This run uses the IHP SG13G2 PDK with a modified .lib file. The gates' delay, capacitance and power values were changed, so the results differ from those of the original IHP SG13G2. The other PDK files (.lef, .gds, wire RC) are unchanged.

### src/rtl/pad_stimulus_sequencer.sv
// Pad stimulus sequencer: drives one host vector onto the input pads, holds it
// for a settle period, then waits for the sensed output pads to read the same
// value on two consecutive cycles (or gives up after MAX_EXT extra cycles) and
// returns the sampled levels as one result per vector.
module pad_stimulus_sequencer #(
    parameter int unsigned       NIN         = 8,
    parameter int unsigned       NOUT        = 8,
    parameter int unsigned       SETTLE_W    = 8,
    parameter int unsigned       MAX_EXT     = 16,
    parameter logic [NIN-1:0]    RESET_DRIVE = '0
) (
    input  logic                eclk,
    input  logic                erst,
    input  logic [SETTLE_W-1:0] settle_cycles,
    input  logic                in_valid,
    output logic                in_ready,
    input  logic [NIN-1:0]      in_pins,
    output logic [NIN-1:0]      pin_drive,
    input  logic [NOUT-1:0]     pin_sense,
    output logic                out_valid,
    input  logic                out_ready,
    output logic [NOUT-1:0]     out_pins,
    output logic                out_unstable,
    output logic [15:0]         tx_count
);

    localparam int unsigned EXT_W = $clog2(MAX_EXT + 1);

    typedef enum logic [1:0] {
        IDLE,
        SETTLE,
        CHECK,
        REPORT
    } state_t;

    state_t              state;
    logic [SETTLE_W-1:0] cnt;
    logic [EXT_W-1:0]    ext;
    logic [NOUT-1:0]     prev;

    // Sequencer FSM with every output held in a register.
    // out_valid rises one cycle after REPORT is entered, so the result
    // handshake is only honoured once out_valid is actually visible.
    always_ff @(posedge eclk or negedge erst) begin
        if (!erst) begin
            state        <= IDLE;
            in_ready     <= 1'b1;
            pin_drive    <= RESET_DRIVE;
            out_valid    <= 1'b0;
            out_pins     <= '0;
            out_unstable <= 1'b0;
            tx_count     <= '0;
            cnt          <= '0;
            ext          <= '0;
            prev         <= '0;
        end else begin
            case (state)
                IDLE: begin
                    if (in_valid) begin
                        pin_drive <= in_pins;
                        cnt       <= (settle_cycles == '0) ? SETTLE_W'(1) : settle_cycles;
                        in_ready  <= 1'b0;
                        state     <= SETTLE;
                    end
                end
                SETTLE: begin
                    cnt <= cnt - SETTLE_W'(1);
                    if (cnt == SETTLE_W'(1)) begin
                        prev  <= pin_sense;
                        ext   <= '0;
                        state <= CHECK;
                    end
                end
                CHECK: begin
                    if (pin_sense == prev) begin
                        out_pins     <= pin_sense;
                        out_unstable <= 1'b0;
                        state        <= REPORT;
                    end else begin
                        prev <= pin_sense;
                        ext  <= ext + EXT_W'(1);
                        if (ext == EXT_W'(MAX_EXT - 1)) begin
                            out_pins     <= pin_sense;
                            out_unstable <= 1'b1;
                            state        <= REPORT;
                        end
                    end
                end
                REPORT: begin
                    if (!out_valid) begin
                        out_valid <= 1'b1;
                    end else if (out_ready) begin
                        out_valid <= 1'b0;
                        tx_count  <= tx_count + 16'd1;
                        in_ready  <= 1'b1;
                        state     <= IDLE;
                    end
                end
                default: begin
                    state    <= IDLE;
                    in_ready <= 1'b1;
                end
            endcase
        end
    end

endmodule
### config.mk
export PLATFORM = ihp-sg13g2
export DESIGN_NAME = pad_stimulus_sequencer
export DESIGN_NICKNAME = d
export VERILOG_FILES = /design/src/rtl/pad_stimulus_sequencer.sv
export SDC_FILE = /design/constraint.sdc
export NUM_CORES = 1
export LEC_CHECK = 0
export BUFFER_PORTS_ARGS = -buffer_cell sg13g2_buf_4
export CELL_PAD_IN_SITES_DETAIL_PLACEMENT = 0
export CELL_PAD_IN_SITES_GLOBAL_PLACEMENT = 1
export CORE_MARGIN = 17
export CORE_UTILIZATION = 48
export CTS_CLUSTER_SIZE = 5
export DETAILED_ROUTE_END_ITERATION = 12
export HOLD_SLACK_MARGIN = 0.1
export LIB_FILES = /design/modified/sg13g2_stdcell_typ_1p20V_25C.lib
export PLACE_DENSITY = 0.85
export SYNTH_ARGS = -nofsm -noshare
export SYNTH_HDL_FRONTEND = slang
export SYNTH_SLANG_ARGS = --single-unit
### constraint.sdc
create_clock -name eclk -period 2.1 [get_ports eclk]
set_input_delay 0.315 -clock eclk [delete_from_list [all_inputs] [get_ports eclk]]
set_output_delay 0.315 -clock eclk [all_outputs]
set_load 0.01 [all_outputs]
### ihp-sg13g2_excerpts/config.mk
# Excerpt of ihp-sg13g2/config.mk
# A value set with ?= is a default, which the design's own settings replace.
export DONT_USE_CELLS += \
sg13g2_lgcp_1 \
sg13g2_sighold \
sg13g2_slgcp_1 \
sg13g2_dfrbp_2
export CORE_MARGIN ?= 17.5
export PLACE_DENSITY ?= 0.65
export MIN_ROUTING_LAYER    ?= Metal2
export MAX_ROUTING_LAYER    ?= Metal5
### ihp-sg13g2_excerpts/tech.lef
# Excerpt of ihp-sg13g2/lef/sg13g2_tech.lef
LAYER Metal2
  TYPE ROUTING ;
  DIRECTION VERTICAL ;
  PITCH 0.48 ;
  WIDTH 0.20 ;
END Metal2
LAYER Metal3
  TYPE ROUTING ;
  DIRECTION HORIZONTAL ;
  PITCH 0.42 ;
  WIDTH 0.20 ;
END Metal3
LAYER Metal4
  TYPE ROUTING ;
  DIRECTION VERTICAL ;
  PITCH 0.48 ;
  WIDTH 0.20 ;
END Metal4
LAYER Metal5
  TYPE ROUTING ;
  DIRECTION HORIZONTAL ;
  PITCH 0.42 ;
  WIDTH 0.20 ;
END Metal5
# Excerpt of ihp-sg13g2/lef/sg13g2_stdcell.lef
SITE CoreSite
  CLASS CORE ;
  SIZE 0.48 BY 3.78 ;
END CoreSite
### ihp-sg13g2_excerpts/setRC.tcl
# Excerpt of ihp-sg13g2/setRC.tcl
# kohm/um and pF/um, for estimates until the routed wires are extracted.
set_layer_rc -layer Metal2 -resistance 2.53519E-03 -capacitance 1.69121E-04
set_layer_rc -layer Metal3 -resistance 1.54329E-03 -capacitance 1.82832E-04
set_layer_rc -layer Metal4 -resistance 6.31424E-04 -capacitance 1.66454E-04
set_layer_rc -layer Metal5 -resistance 6.84051E-04 -capacitance 8.57431E-05
set_wire_rc -signal -resistance 2.07259E-03 -capacitance 1.73072E-04
set_wire_rc -clock -resistance 2.48603E-03 -capacitance 1.44812E-04
### ihp-sg13g2_excerpts/modified/cells.lib
/* Modified .lib (not the original IHP SG13G2 values) */
/* Excerpt of the modified library that the flow read. Cells: for some kinds of gate, the type with
   the most instances after synthesis (run 1). Some cells of the worst setup path after layout (run
   1) are included. Some of that path's arcs have their delay table, with only the index points near
   the path's slews and loads. Of an arc's conditions, only those that set its delay on the path are
   kept. Further tables are examples, with their first few index points only. Other cells,
   attributes and tables are omitted. */
/* /design/modified/sg13g2_stdcell_typ_1p20V_25C.lib (modified) */
library (sg13g2_stdcell_typ_1p20V_25C) {
  delay_model : table_lookup;
  capacitive_load_unit (1,pf);
  leakage_power_unit : "1pW";
  time_unit : "1ns";
  voltage_unit : "1V";
  input_threshold_pct_fall : 50;
  input_threshold_pct_rise : 50;
  nom_voltage : 1.2;
  output_threshold_pct_fall : 50;
  output_threshold_pct_rise : 50;
  slew_lower_threshold_pct_fall : 20;
  slew_lower_threshold_pct_rise : 20;
  slew_upper_threshold_pct_fall : 80;
  slew_upper_threshold_pct_rise : 80;
  power_lut_template (POWER_7x7ds1) {
    variable_1 : input_transition_time;
    variable_2 : total_output_net_capacitance;
  }
  lu_table_template (TIMING_DELAY_7x7ds1) {
    variable_1 : input_net_transition;
    variable_2 : total_output_net_capacitance;
  }
  power_lut_template (passive_POWER_7x1ds1) {
    variable_1 : input_transition_time;
  }
  cell (sg13g2_a22oi_1) {
    area : 10.8486;
    cell_leakage_power : 102.76;
    pin (Y) {
      direction : "output";
      function : "!((A1*A2)+(B1*B2))";
      timing () {
        related_pin : "A1";
        timing_sense : negative_unate;
        timing_type : combinational;
        cell_rise (TIMING_DELAY_7x7ds1) {
          index_1 ("0.0186, 0.0966, 0.174");
          index_2 ("0.001, 0.0234, 0.039");
          values ( \
            "0.052453, 0.179983, 0.267469", \
            "0.0795672, 0.21229, 0.300137", \
            "0.095691, 0.239182, 0.327814" \
          );
        }
      }
    }
    pin (A1) {
      direction : "input";
      capacitance : 0.00242082;
    }
    pin (A2) {
      direction : "input";
      capacitance : 0.00241464;
    }
    pin (B1) {
      direction : "input";
      capacitance : 0.00236954;
    }
    pin (B2) {
      direction : "input";
      capacitance : 0.002352;
    }
  }
  cell (sg13g2_and2_1) {
    area : 9.072;
    cell_leakage_power : 66.0528;
    pin (X) {
      direction : "output";
      function : "(A*B)";
      timing () {
        related_pin : "B";
        timing_sense : positive_unate;
        timing_type : combinational;
        cell_rise (TIMING_DELAY_7x7ds1) {
          index_1 ("0.0186, 0.0966, 0.174");
          index_2 ("0.0234, 0.039");
          values ( \
            "0.201178, 0.263948", \
            "0.246836, 0.309686", \
            "0.278914, 0.341846" \
          );
        }
      }
    }
    pin (A) {
      direction : "input";
      capacitance : 0.00200862;
    }
    pin (B) {
      direction : "input";
      capacitance : 0.00200353;
    }
  }
  cell (sg13g2_buf_1) {
    area : 7.2576;
    cell_leakage_power : 61.7775;
    pin (X) {
      direction : "output";
      function : "A";
      timing () {
        related_pin : "A";
        timing_sense : positive_unate;
        timing_type : combinational;
        cell_rise (TIMING_DELAY_7x7ds1) {
          index_1 ("0.0186, 0.0966");
          index_2 ("0.001, 0.0234");
          values ( \
            "0.0586471, 0.136072", \
            "0.0979097, 0.176089" \
          );
        }
      }
    }
    pin (A) {
      direction : "input";
      capacitance : 0.00158437;
    }
  }
  cell (sg13g2_dfrbpq_1) {
    area : 48.9888;
    cell_leakage_power : 239.943;
    pin (Q) {
      direction : "output";
      function : "IQ";
      timing () {
        related_pin : "CLK";
        timing_sense : non_unate;
        timing_type : rising_edge;
        cell_rise (TIMING_DELAY_7x7ds1) {
          index_1 ("0.0186, 0.0966");
          index_2 ("0.001, 0.0234");
          values ( \
            "0.140681, 0.1994", \
            "0.174495, 0.233732" \
          );
        }
      }
    }
    pin (CLK) {
      direction : "input";
      capacitance : 0.00246502;
      internal_power () {
        rise_power (passive_POWER_7x1ds1) {
          index_1 ("0.0186, 0.0966");
          values ( \
            "0.00961072, 0.00927463" \
          );
        }
      }
    }
    pin (D) {
      direction : "input";
      capacitance : 0.00126346;
    }
    pin (RESET_B) {
      direction : "input";
      capacitance : 0.00452713;
    }
    ff (IQ,IQN) {
      clear : "RESET_B'";
      clocked_on : "CLK";
      next_state : "D";
    }
  }
  cell (sg13g2_inv_1) {
    area : 5.4432;
    cell_leakage_power : 27.7214;
    pin (Y) {
      direction : "output";
      function : "!(A)";
      timing () {
        related_pin : "A";
        timing_sense : negative_unate;
        timing_type : combinational;
        cell_rise (TIMING_DELAY_7x7ds1) {
          index_1 ("0.0186, 0.0966, 0.174");
          index_2 ("0.001, 0.0234");
          values ( \
            "0.0172743, 0.0713134", \
            "0.0334601, 0.106998", \
            "0.0415458, 0.135265" \
          );
        }
      }
    }
    pin (A) {
      direction : "input";
      capacitance : 0.00189252;
    }
  }
  cell (sg13g2_mux2_1) {
    area : 18.144;
    cell_leakage_power : 115.779;
    pin (X) {
      direction : "output";
      function : "(!S*A0)+(S*A1)";
      timing () {
        related_pin : "A0";
        timing_sense : positive_unate;
        timing_type : combinational;
        cell_rise (TIMING_DELAY_7x7ds1) {
          index_1 ("0.0186, 0.0966, 0.174");
          index_2 ("0.001, 0.0234");
          values ( \
            "0.0948702, 0.179673", \
            "0.137516, 0.222718", \
            "0.166536, 0.252811" \
          );
        }
      }
      internal_power () {
        related_pin : "S";
        rise_power (POWER_7x7ds1) {
          index_1 ("0.0186, 0.0966, 0.174");
          index_2 ("0.001, 0.0234, 0.039");
          values ( \
            "0.0141598, 0.0147535, 0.0147964", \
            "0.0140173, 0.0145809, 0.014672", \
            "0.0139686, 0.0144218, 0.0145179" \
          );
        }
      }
    }
    pin (A0) {
      direction : "input";
      capacitance : 0.00211322;
    }
    pin (A1) {
      direction : "input";
      capacitance : 0.0021923;
    }
    pin (S) {
      direction : "input";
      capacitance : 0.00383824;
    }
  }
  cell (sg13g2_nand2_1) {
    area : 7.2576;
    cell_leakage_power : 31.6858;
    pin (Y) {
      direction : "output";
      function : "!(A*B)";
    }
    pin (A) {
      direction : "input";
      capacitance : 0.00285707;
    }
    pin (B) {
      direction : "input";
      capacitance : 0.00294834;
    }
  }
  cell (sg13g2_nand4_1) {
    area : 10.8864;
    pin (Y) {
      direction : "output";
      function : "!(A*B*C*D)";
      timing () {
        related_pin : "D";
        timing_sense : negative_unate;
        timing_type : combinational;
        cell_fall (TIMING_DELAY_7x7ds1) {
          index_1 ("0.174, 0.3294");
          index_2 ("0.001, 0.0234");
          values ( \
            "0.15686, 0.388661", \
            "0.189088, 0.438979" \
          );
        }
      }
    }
    pin (A) {
      direction : "input";
      capacitance : 0.00284232;
    }
    pin (B) {
      direction : "input";
      capacitance : 0.00298024;
    }
    pin (C) {
      direction : "input";
      capacitance : 0.00299878;
    }
    pin (D) {
      direction : "input";
      capacitance : 0.00296935;
    }
  }
  cell (sg13g2_nor2_1) {
    area : 7.2576;
    cell_leakage_power : 60.5342;
    pin (Y) {
      direction : "output";
      function : "!(A+B)";
    }
    pin (A) {
      direction : "input";
      capacitance : 0.0022197;
    }
    pin (B) {
      direction : "input";
      capacitance : 0.00213091;
    }
  }
  cell (sg13g2_nor3_2) {
    area : 16.3296;
    pin (Y) {
      direction : "output";
      function : "!(A+B+C)";
      timing () {
        related_pin : "B";
        timing_sense : negative_unate;
        timing_type : combinational;
        cell_rise (TIMING_DELAY_7x7ds1) {
          index_1 ("0.174, 0.3294");
          index_2 ("0.001, 0.0468");
          values ( \
            "0.0851201, 0.266233", \
            "0.0998899, 0.307234" \
          );
        }
      }
    }
    pin (A) {
      direction : "input";
      capacitance : 0.00420457;
    }
    pin (B) {
      direction : "input";
      capacitance : 0.00419881;
    }
    pin (C) {
      direction : "input";
      capacitance : 0.00406745;
    }
  }
  cell (sg13g2_o21ai_1) {
    area : 9.072;
    cell_leakage_power : 84.8488;
    pin (Y) {
      direction : "output";
      function : "!((A1+A2)*B1)";
      timing () {
        related_pin : "A1";
        timing_sense : negative_unate;
        timing_type : combinational;
        cell_rise (TIMING_DELAY_7x7ds1) {
          index_1 ("0.0186, 0.0966");
          index_2 ("0.001, 0.0234, 0.039");
          values ( \
            "0.0728572, 0.243753, 0.360773", \
            "0.10393, 0.279075, 0.396402" \
          );
        }
      }
    }
    pin (A1) {
      direction : "input";
      capacitance : 0.00215779;
    }
    pin (A2) {
      direction : "input";
      capacitance : 0.00213798;
    }
    pin (B1) {
      direction : "input";
      capacitance : 0.00205416;
    }
  }
  cell (sg13g2_or2_1) {
    area : 9.072;
    cell_leakage_power : 50.5538;
    pin (X) {
      direction : "output";
      function : "(A+B)";
      timing () {
        related_pin : "A";
        timing_sense : positive_unate;
        timing_type : combinational;
        cell_rise (TIMING_DELAY_7x7ds1) {
          index_1 ("0.0186, 0.0966, 0.174");
          index_2 ("0.001, 0.0234");
          values ( \
            "0.0462207, 0.10032", \
            "0.0766949, 0.131223", \
            "0.0963475, 0.151588" \
          );
        }
      }
    }
    pin (A) {
      direction : "input";
      capacitance : 0.0017775;
    }
    pin (B) {
      direction : "input";
      capacitance : 0.00165393;
    }
  }
  cell (sg13g2_xnor2_1) {
    area : 14.5152;
    cell_leakage_power : 132.442;
    pin (Y) {
      direction : "output";
      function : "!(A^B)";
      timing () {
        related_pin : "B";
        timing_sense : positive_unate;
        timing_type : combinational;
        when : "A";
        cell_fall (TIMING_DELAY_7x7ds1) {
          index_1 ("0.0966, 0.174, 0.3294");
          index_2 ("0.001, 0.0234");
          values ( \
            "0.106037, 0.201573", \
            "0.127243, 0.223959", \
            "0.157646, 0.257054" \
          );
        }
      }
      internal_power () {
        related_pin : "B";
        rise_power (POWER_7x7ds1) {
          index_1 ("0.0186, 0.0966");
          index_2 ("0.001, 0.0234, 0.039");
          values ( \
            "0.0104206, 0.0103773, 0.0101409", \
            "0.00997889, 0.0101854, 0.0101352" \
          );
        }
      }
    }
    pin (A) {
      direction : "input";
      capacitance : 0.00511583;
    }
    pin (B) {
      direction : "input";
      capacitance : 0.00463036;
    }
  }
}
Results with the modified .lib:
# The excerpt's cells in the synthesized netlist (run 1)
[synth_cell_usage]
columns = ["cell", "count", "total_area_um2"]
rows = [
  ["dfrbpq_1", 58, 2841.4],
  ["mux2_1", 25, 453.6],
  ["o21ai_1", 21, 190.5],
  ["xnor2_1", 20, 290.3],
  ["nor2_1", 19, 137.9],
  ["nand2_1", 15, 108.9],
  ["a22oi_1", 9, 97.6],
  ["inv_1", 8, 43.5],
  ["nand4_1", 6, 65.3],
  ["buf_1", 5, 36.3],
  ["and2_1", 4, 36.3],
  ["or2_1", 4, 36.3],
  ["nor3_2", 1, 16.3],
  ["types not in the excerpt (16)", 50, 596.9],
  ["total", 245, 4951.2],
]

# Worst setup path after layout (run 1), arc by arc
# Loads are pin plus wire capacitance. Wire resistance can move a delay away from a plain table lookup.
[layout_path_start]
path_type = "flip-flop to flip-flop"
launch_clock_arrival_ns = 0.3423
[layout_path_arcs]
columns = ["cell", "pins", "edge_in_out", "wire_delay_in_ns", "input_slew_ns", "load_cap_pF", "arc_delay_ns"]
rows = [
  ["dfrbpq_1", "CLK to Q", "rise to rise", 0.0000, 0.0343, 0.0220, 0.2024],
  ["nand4_1", "B to Y", "rise to fall", 0.0004, 0.0867, 0.0204, 0.3134],
  ["nor3_2", "B to Y", "fall to rise", 0.0002, 0.3108, 0.0143, 0.1574],
  ["and2_1", "B to X", "rise to rise", 0.0001, 0.1232, 0.0346, 0.3030],
  ["nand4_1", "D to Y", "rise to fall", 0.0004, 0.2127, 0.0061, 0.2185],
  ["xnor2_1", "B to Y", "fall to fall", 0.0000, 0.1441, 0.0035, 0.1299],
]
[layout_path_end]
t_arrival_ns = 1.6681
t_required_ns = 2.3379
path_slack_ns = 0.6697

Results with the modified .lib:
==> results of run 1 <==
## worst max-delay path by stage
stage	startpoint	end	depth (start not counted)
after floorplan	out_ready	tx_count[15]$_DFFE_PN0P_	5
after global placement	pin_sense[0]	prev[7]$_DFFE_PN0P_	7
after detailed placement	pin_sense[0]	prev[2]$_DFFE_PN0P_	7
after CTS	state[0]$_DFFE_PN0P_	tx_count[8]$_DFFE_PN0P_	5
after global routing	state[0]$_DFFE_PN0P_	tx_count[8]$_DFFE_PN0P_	5
final	state[0]$_DFFE_PN0P_	tx_count[8]$_DFFE_PN0P_	5
## routing by layer
metal   wire, um  GRT usage  share of wire  vias up
Metal3      3710      0.107           0.44       28
Metal1         -          -              -     1084
Metal2      4570      0.169           0.54      887
Metal4       141          0          0.017        0
Metal5         0          0              0        -
## power by group through the flow
stage / Sequential [mW] / Clock [mW] / Combinational [mW]
floorplan: 1.82 / 0 / 0.574
global placement: 1.83 / 0 / 0.889
detailed placement: 1.83 / 0 / 0.910
CTS: 1.82 / 1.39 / 0.909
global route: 1.85 / 1.45 / 0.991
finish: 1.82 / 1.37 / 0.899
## cell type report
class                           count  area (sq um)  area share
Sequential cell                    58          2840       0.451
Multi-Input combinational cell    170          1920       0.305
Timing Repair Buffer               78          1020       0.161
Clock buffer                       23           479      0.0760
Inverter                            8          43.5     0.00691
## cell usage after synthesis, drive strengths merged
master and instances:
a21o 2, a21oi 5, a22oi 9, and2 4, and3 1, and4 2, buf 9, dfrbpq 58
inv 8, mux2 25, nand2 16, nand2b 3, nand3 7, nand4 6, nor2 19, nor2b 7
nor3 9, nor4 3, o21ai 21, or2 4, or4 3, xnor2 20, xor2 4
## sequential cells by signal (all words and copies together) (netlist names)
register and cells:
out_pins 8, ext 5, prev 8, pin_drive 8, out_unstable 1, state 2
in_ready 1, tx_count 16, out_valid 1, cnt 8
## cell families after synthesis
| family | count (synthesis) |
|---|---|
| flip-flops | 58 |
| multiplexers | 25 |
| XOR/XNOR | 24 |
| AO/OA/AOI/OAI | 37 |
| buffers and inverters | 17 |
| AND/OR/NAND/NOR | 84 |
==> results.py, run 1 <==
metrics = {
    "placed_design": {
        "hpwl_um": 6580,
        "dp_cells": 314,
        "portBuffers": 62,
        "gp_congestion": 0.513,
        "postPlaceCellArea_sq_mm": 0.00583,
        "place_ws_ns": 0.463,
    },
    "sta": {
        "finClkSkew_ns": 0.00449,
        "finalSetupViolCount": 0,
        "fmax_ghz": 0.699,
        "rsz0062_at_grt": "no",
        "tightest_slew_ns": 0.311,
        "maxSlewHeadroom": 0.876,
        "fin_crit_ns": 1.43,
        "drv_fanout": 1,
        "timing.hold.ws_ns": 0.168,
        "finalCritPeriodShare": 0.681,
        "finalSetupTns_ns": 0,
        "drv_slew": 0,
        "layout_setup_ws_ns": 0.670,
        "hold_viol_final": 0,
    },
    "critical_path": {
        "regToRegStartpoint": "state[0]$_DFFE_PN0P_",
        "cp_num_buf_inv": 0,
        "crit_family": "simple AND/OR/NAND/NOR gates",
        "r2r_setup_slack_ns": 0.67,
        "crit_fanout": 7,
        "slowest_stage": "nand4_1",
        "crit_path_max_incr_delay_ns": 0.31,
        "crit_top_cell": "nand4_1",
        "worstPathArrival_ns": 1.67,
        "start_kind": "flip-flop",
        "r2r_end": "tx_count[8]$_DFFE_PN0P_",
        "critPathKind": "flip-flop to flip-flop",
        "cp-end-kind": "flip-flop",
        "critical_path_required_ns": 2.34,
        "r2r_cells": 5,
        "critical_path.cell_chain": "nand4_1 > nor3_2 > and2_1 > nand4_1 > xnor2_1",
    },
    "cts": {
        "clock_sinks": 58,
        "cts-buffers-inserted": 17,
        "cts_max_level": 4,
        "cts_hold_buf": 0,
        "clk_latency_ns": 0.35,
        "postCtsSetupBuffers": 0,
        "cts_root_buf": "buf_4",
        "cts_resized": 0,
        "path_clk_slew_ns": 0.04,
        "cts_buffer_depth": 2,
        "cts_tree": "built",
    },
    "floorplan": {
        "num_tap_cells": 0,
        "row_count": 26,
        "fp.dieH_um": 136,
        "pin_count": 63,
        "start_util": 0.497,
        "dieWidth_um": 136,
        "core_area_sq_mm": 0.00995,
        "die-area_sq_mm": 0.0184,
    },
    "yosys": {
        "yosys.area.top_type_share": 0.574,
        "avgSynthCellArea_sq_um": 20.2,
        "synth_nets": 273,
        "synth_comb_area_leader": "simple AND/OR/NAND/NOR gates",
        "synth_simple_gate_area_frac": 0.153,
        "ys_seq_area_frac": 0.574,
        "yosysWarningCount": 1,
        "synth_compound_gate_area_share": 0.0736,
        "synth_cells": 245,
        "synth.area.mux_share": 0.0916,
        "synth_area_leaders": "dfrbpq_1, mux2_1, xnor2_1, o21ai_1, nor2_1",
        "synth-seq-cells": 58,
        "synth.cell_area_sq_mm": 0.00495,
        "synth_xor_area_frac": 0.0704,
        "synth_cell_type_count": 29,
        "synth_area_leader_cell": "dfrbpq_1",
    },
    "grt": {
        "grt_overflow_total": 0,
        "antenna_found_initial": 0,
        "grt_pass1_wl_um": 13700,
        "grt_pass1_vias": 2174,
        "grt_max_degree": 17,
        "grt_usage": 0.0673,
    },
    "power": {
        "switchingPower_uw": 705,
        "swShare": 0.172,
        "clkPwrFrac": 0.335,
        "leakagePower_nw": 202,
        "ir_drop_mv": 5.17,
        "seqPwrFrac": 0.445,
        "pwr-share-comb": 0.220,
        "power_mw": 4.09,
        "internal-power_mw": 3.39,
        "p_per_area_mw_per_mm2": 649,
    },
    "job": {
        "maxCapViolations": 0,
    },
    "layout": {
        "final_area_sq_mm": 0.00631,
        "final_cells": 337,
        "utilization": 0.633,
        "fillers": 486,
        "fin_nets": 361,
        "final_common_cell": "buf_4",
        "final_cell_mix": "buf_4, dfrbpq_1, mux2_1",
        "drive_above_1_share": 0.267,
        "syn_to_final_growth_pct": 27.3,
        "n_antenna_cell": 0,
    },
    "drt": {
        "avgRoutedWirePerCell_um": 25.0,
        "dr.pass1.iters": 4,
        "ant_nets": 0,
        "vias": 1999,
        "viasPerCell": 5.93,
        "first_iter_violations": 201,
        "route.detailed.drc": 0,
        "wirelength_um": 8420,
    },
    "hold_path": {
        "hold_class": "primary input to asynchronous set/reset pin",
    },
    "outcome": {
        "violations": "max-fanout violations",
        "outcome": "finished with violations",
    },
}
No activity file was read; power rests on OpenSTA's default activity.
==> run 2: changes to the inputs <==
--- a/config.mk
+++ b/config.mk
@@ -9,12 +9,12 @@
 export CELL_PAD_IN_SITES_DETAIL_PLACEMENT = 0
 export CELL_PAD_IN_SITES_GLOBAL_PLACEMENT = 1
 export CORE_MARGIN = 17
-export CORE_UTILIZATION = 48
+export CORE_UTILIZATION = 40
 export CTS_CLUSTER_SIZE = 5
 export DETAILED_ROUTE_END_ITERATION = 12
 export HOLD_SLACK_MARGIN = 0.1
 export LIB_FILES = /design/modified/sg13g2_stdcell_typ_1p20V_25C.lib
-export PLACE_DENSITY = 0.85
+export PLACE_DENSITY = 0.75
 export SYNTH_ARGS = -nofsm -noshare
 export SYNTH_HDL_FRONTEND = slang
 export SYNTH_SLANG_ARGS = --single-unit
==> constraint.sdc (replaced) <==
create_clock -name eclk -period 1.3 [get_ports eclk]
set_input_delay 0.195 -clock eclk [delete_from_list [all_inputs] [get_ports eclk]]
set_output_delay 0.195 -clock eclk [all_outputs]
set_load 0.01 [all_outputs]
Results with the modified .lib:
==> results.py, run 2 (same netlist as run 1, synthesis figures left out) <==
metrics = {
    "drt": {
        "viasPerCell": 5.58,
        "wirelength_um": 8880,
        "vias": 2103,
        "first_iter_violations": 129,
        "ant_nets": 0,
        "wl_metal2_um": 4660,
        "route.metal4.wl_um": 47,
        "route.detailed.drc": 0,
        "avgRoutedWirePerCell_um": 23.5,
        "wl_metal3_um": 4170,
        "dr.pass1.iters": 6,
    },
    "placed_design": {
        "portBuffers": 62,
        "dp_cells": 333,
        "place_ws_ns": -0.0386,
        "hpwl_um": 6740,
        "gp_congestion": 0.495,
    },
    "layout": {
        "syn_to_final_growth_pct": 36.8,
        "largest_reg_flops": 16,
        "final_cells": 377,
        "top_register": "tx_count",
        "drive_above_1_share": 0.257,
        "final_cell_mix": "buf_4, dfrbpq_1, buf_1",
        "final_common_cell": "buf_4",
        "n_antenna_cell": 0,
        "fin_nets": 401,
    },
    "sta": {
        "maxSlewHeadroom": 0.900,
        "rsz0062_at_grt": "yes",
        "finalSetupViolCount": 0,
        "drv_slew": 0,
        "fin_crit_ns": 1.23,
        "layout_setup_ws_ns": 0.0744,
        "finalSetupTns_ns": 0,
        "finClkSkew_ns": 0.00431,
        "hold_viol_final": 0,
        "tightest_slew_ns": 0.251,
        "timing.hold.ws_ns": 0.121,
        "fmax_ghz": 0.816,
        "drv_fanout": 1,
        "finalCritPeriodShare": 0.943,
    },
    "floorplan": {
        "row_count": 28,
        "pin_count": 63,
        "die-area_sq_mm": 0.0211,
        "start_util": 0.422,
        "dieWidth_um": 145,
        "core_area_sq_mm": 0.0117,
        "num_tap_cells": 0,
        "fp.dieH_um": 145,
    },
    "critical_path": {
        "r2r_cells": 6,
        "critical_path_required_ns": 1.53,
        "crit_path_max_incr_delay_ns": 0.25,
        "cp-end-kind": "flip-flop",
        "crit_fanout": 8,
        "critPathKind": "flip-flop to flip-flop",
        "worstPathArrival_ns": 1.46,
        "critical_path.cell_chain": "xnor2_1 > nand4_1 > buf_1 > or2_1 > a21oi_2 > mux2_1",
        "start_kind": "flip-flop",
        "slowest_stage": "mux2_1",
    },
    "hold_path": {
        "holdPathStages": 4,
        "hold_class": "primary input to flip-flop",
    },
    "power": {
        "ir_drop_mv": 20.3,
        "p_per_area_mw_per_mm2": 997,
        "leakagePower_nw": 270,
        "power_mw": 6.75,
    },
    "cts": {
        "clk_latency_ns": 0.34,
        "cts_root_buf": "buf_4",
        "path_clk_slew_ns": 0.04,
        "cts_tree": "built",
        "clock_sinks": 58,
        "cts_buffer_depth": 2,
        "cts-buffers-inserted": 17,
        "cts_max_level": 4,
    },
    "grt": {
        "grt_usage": 0.0614,
        "grt_pass1_wl_um": 14500,
        "grt_overflow_total": 0,
        "antenna_found_initial": 0,
        "grt_pass1_vias": 2296,
        "grt_max_degree": 17,
    },
    "job": {
        "maxCapViolations": 0,
    },
    "outcome": {
        "violations": "max-fanout violations",
        "outcome": "finished with violations",
    },
}
==> run 2: per-layer routing <==
metal,track usage,vias up,part of all wire
Metal1,-,1164,-
Metal2,0.151,923,0.53
Metal5,0,-,0
Metal4,0,0,0.0053
Metal3,0.101,16,0.47
==> run 2: worst max-delay path: cells and delay by family (launching register included) <==
family                    cells  cell delay (ns)
muxes                         1             0.25
buffers and inverters         1             0.13
xor gates and xnor gates      1             0.09
and+or+nand+nor               2             0.30
AOI/OAI and AO/OA             1             0.17
DFF                           1             0.17
==> run 2: through the flow <==
stage / instance area [sq um] / util
2_1_floorplan: 4950 / -
3_3_place_gp: 5970 / 0.509
3_5_place_dp: 5970 / 0.509
4_1_cts: 6750 / 0.575
5_1_grt: 6770 / 0.577
6_report: 6770 / 0.577
==> run 2: power by group <==
group          total (mW)  internal (mW)  switching [mW]
Clock                2.22           1.78           0.439
Combinational        1.60           1.09           0.513
Sequential           2.93           2.72           0.210
Total                6.75           5.59            1.16
==> run 2: timing repair <==
item	in CTS	in global routing
endpoints found under the hold margin	29	0
gates resized for setup	0	2
setup buffers	0	3
endpoints found under the setup margin	0	18
hold buffers	18	0
==> run 2: final cells by class <==
cell class,instances,area [sq um]
Clock buffer,23,479
Fill cell,624,4960
Inverter,8,43.5
Multi-Input combinational cell,170,1930
Sequential cell,58,2840
Timing Repair Buffer,118,1480
==> run 2: path summary, 6_finish.rpt <==
kind	from	to	slack, ns
max in group asynchronous	erst	ext[2]$_DFFE_PN0P_	0.36
max	prev[6]$_DFFE_PN0P_	out_pins[4]$_DFFE_PN0P_	0.07
min in group asynchronous	erst	cnt[1]$_DFFE_PN0P_	0.50
min reg2reg	out_unstable$_DFFE_PN0P_	out_unstable$_DFFE_PN0P_	0.26
max reg2reg	prev[6]$_DFFE_PN0P_	out_pins[4]$_DFFE_PN0P_	0.07
min	settle_cycles[6]	cnt[6]$_DFFE_PN0P_	0.12
==> run 3: changes to the inputs <==
--- a/config.mk
+++ b/config.mk
@@ -9,12 +9,13 @@
 export CELL_PAD_IN_SITES_DETAIL_PLACEMENT = 0
 export CELL_PAD_IN_SITES_GLOBAL_PLACEMENT = 1
 export CORE_MARGIN = 17
-export CORE_UTILIZATION = 40
+export CORE_UTILIZATION = 41
+export CTS_BUF_LIST = sg13g2_buf_2 sg13g2_buf_4 sg13g2_buf_8
 export CTS_CLUSTER_SIZE = 5
 export DETAILED_ROUTE_END_ITERATION = 12
 export HOLD_SLACK_MARGIN = 0.1
 export LIB_FILES = /design/modified/sg13g2_stdcell_typ_1p20V_25C.lib
-export PLACE_DENSITY = 0.75
+export PLACE_DENSITY = 0.77
 export SYNTH_ARGS = -nofsm -noshare
 export SYNTH_HDL_FRONTEND = slang
 export SYNTH_SLANG_ARGS = --single-unit
Results with the modified .lib:
==> results.py, run 3 (same netlist as run 1, synthesis figures left out) <==
metrics = {
    "outcome": {
        "outcome": "finished with violations",
        "violations": "max-fanout violations",
    },
    "sta": {
        "layout_setup_ws_ns": 0.0695,
        "finalSetupViolCount": 0,
        "drv_slew": 0,
        "maxSlewHeadroom": 0.912,
        "rsz0062_at_grt": "yes",
        "timing.hold.ws_ns": 0.117,
        "finClkSkew_ns": 0.00304,
        "fin_crit_ns": 1.23,
        "hold_viol_final": 0,
        "tightest_slew_ns": 0.221,
        "finalCritPeriodShare": 0.947,
        "drv_fanout": 1,
        "fmax_ghz": 0.813,
    },
    "layout": {
        "syn_to_final_growth_pct": 36.5,
        "n_antenna_cell": 0,
        "fin_nets": 399,
        "drive_above_1_share": 0.261,
        "final_area_sq_mm": 0.00676,
        "largest_reg_flops": 16,
        "utilization": 0.583,
        "final_common_cell": "buf_4",
        "top_register": "tx_count",
        "final_cell_mix": "buf_4, dfrbpq_1, buf_1",
    },
    "cts": {
        "cts-buffers-inserted": 17,
        "cts_buffer_depth": 2,
        "cts_tree": "built",
        "path_clk_slew_ns": 0.04,
        "clk_latency_ns": 0.35,
        "cts_max_level": 4,
        "clock_sinks": 58,
        "cts_root_buf": "buf_4",
    },
    "placed_design": {
        "postPlaceCellArea_sq_mm": 0.00594,
        "place_ws_ns": -0.0570,
        "hpwl_um": 6660,
        "portBuffers": 62,
        "gp_congestion": 0.506,
    },
    "critical_path": {
        "start_kind": "flip-flop",
        "worstPathArrival_ns": 1.47,
        "crit_fanout": 8,
        "critical_path_required_ns": 1.54,
        "critPathKind": "flip-flop to flip-flop",
        "cp-end-kind": "flip-flop",
    },
    "power": {
        "leakagePower_nw": 266,
        "p_per_area_mw_per_mm2": 995,
        "ir_drop_mv": 10.4,
        "seqPwrFrac": 0.438,
        "clkPwrFrac": 0.330,
        "pwr-share-comb": 0.233,
        "switchingPower_mw": 1.15,
        "swShare": 0.171,
        "internal-power_mw": 5.58,
    },
    "grt": {
        "grt_pass1_wl_um": 14500,
        "grt_usage": 0.0641,
        "grtUsagemetal3": 0.107,
        "grt_pass1_vias": 2268,
        "grtUsagemetal4": 0,
        "grt_overflow_total": 0,
        "busiest_layer": "Metal2",
        "grt_max_degree": 17,
        "grtUsagemetal2": 0.155,
        "antenna_found_initial": 0,
    },
    "drt": {
        "wirelength_um": 8850,
        "route.detailed.drc": 0,
        "viasPerCell": 5.65,
        "avgRoutedWirePerCell_um": 23.6,
        "first_iter_violations": 124,
        "dr.pass1.iters": 5,
        "ant_nets": 0,
        "vias": 2120,
    },
    "floorplan": {
        "row_count": 28,
        "die-area_sq_mm": 0.0207,
        "fp.dieH_um": 144,
        "core_area_sq_mm": 0.0116,
        "start_util": 0.427,
        "pin_count": 63,
        "dieWidth_um": 144,
        "num_tap_cells": 0,
    },
    "job": {
        "maxCapViolations": 0,
    },
    "hold_path": {
        "hold_class": "primary input to flip-flop",
    },
}
[run 3: cell count changes in the layout (fill, tap and decap cells not counted)]
cell,before,now
dfrbpq_1,58,56
dfrbpq_2,0,2
buf_1,31,30
buf_2,7,6
[run 3: layer usage]
layer	wire length, um	part of all wire
Metal2	4490	0.51
Metal3	4280	0.48
Metal4	84	0.0095
Metal5	0	0
[run 3: per-stage QoR]
step           TNS [ns]  cells  total power, mW
2_1_floorplan         0    245             3.87
3_3_place_gp     -0.165    329             4.46
3_5_place_dp     -0.499    329             4.47
4_1_cts               0    369             6.75
5_1_grt          -0.251    375             7.07
6_report              0    375             6.73
[run 3: power groups by stage]
stage / sequential [mW] / combinational (mW) / clock [mW]
finish: 2.94 / 1.56 / 2.22
global route: 3.00 / 1.72 / 2.35
CTS: 2.95 / 1.56 / 2.25
detailed placement: 2.96 / 1.51 / 0
global placement: 2.96 / 1.50 / 0
floorplan: 2.94 / 0.927 / 0
[run 3: cell type report]
type / instances / area (sq um)
clock buffer: 23 / 479
fill: 591 / 4820
inverter: 8 / 43.5
multi-input combinational: 170 / 1930
sequential: 58 / 2840
timing repair buffer: 116 / 1470
[run 3: critical path: stages (launching register included)]
cell and delay [ns]:
dfrbpq_1 0.17, xnor2_1 0.09, nand4_1 0.20, buf_1 0.13
or2_1 0.09, a21oi_2 0.17, mux2_1 0.25
[run 3: final timing paths]
kind | start | end | slack, ns | cells past startpoint
min reg2reg | tx_count[15]$_DFFE_PN0P_ | tx_count[15]$_DFFE_PN0P_ | 0.25 | 1
min in group asynchronous | erst | pin_drive[7]$_DFFE_PN0P_ | 0.49 | 2
max in group asynchronous | erst | ext[0]$_DFFE_PN0P_ | 0.38 | 4
min | settle_cycles[3] | cnt[3]$_DFFE_PN0P_ | 0.12 | 4
max | prev[0]$_DFFE_PN0P_ | out_pins[4]$_DFFE_PN0P_ | 0.07 | 6
max reg2reg | prev[0]$_DFFE_PN0P_ | out_pins[4]$_DFFE_PN0P_ | 0.07 | 6
[run 3: what timing repair did]
action                     in CTS  in global routing
setup buffers                   0                  5
resized for setup               0                  5
hold buffers                   17                  1
setup endpoints to repair       0                 25
hold endpoints to repair       30                  1
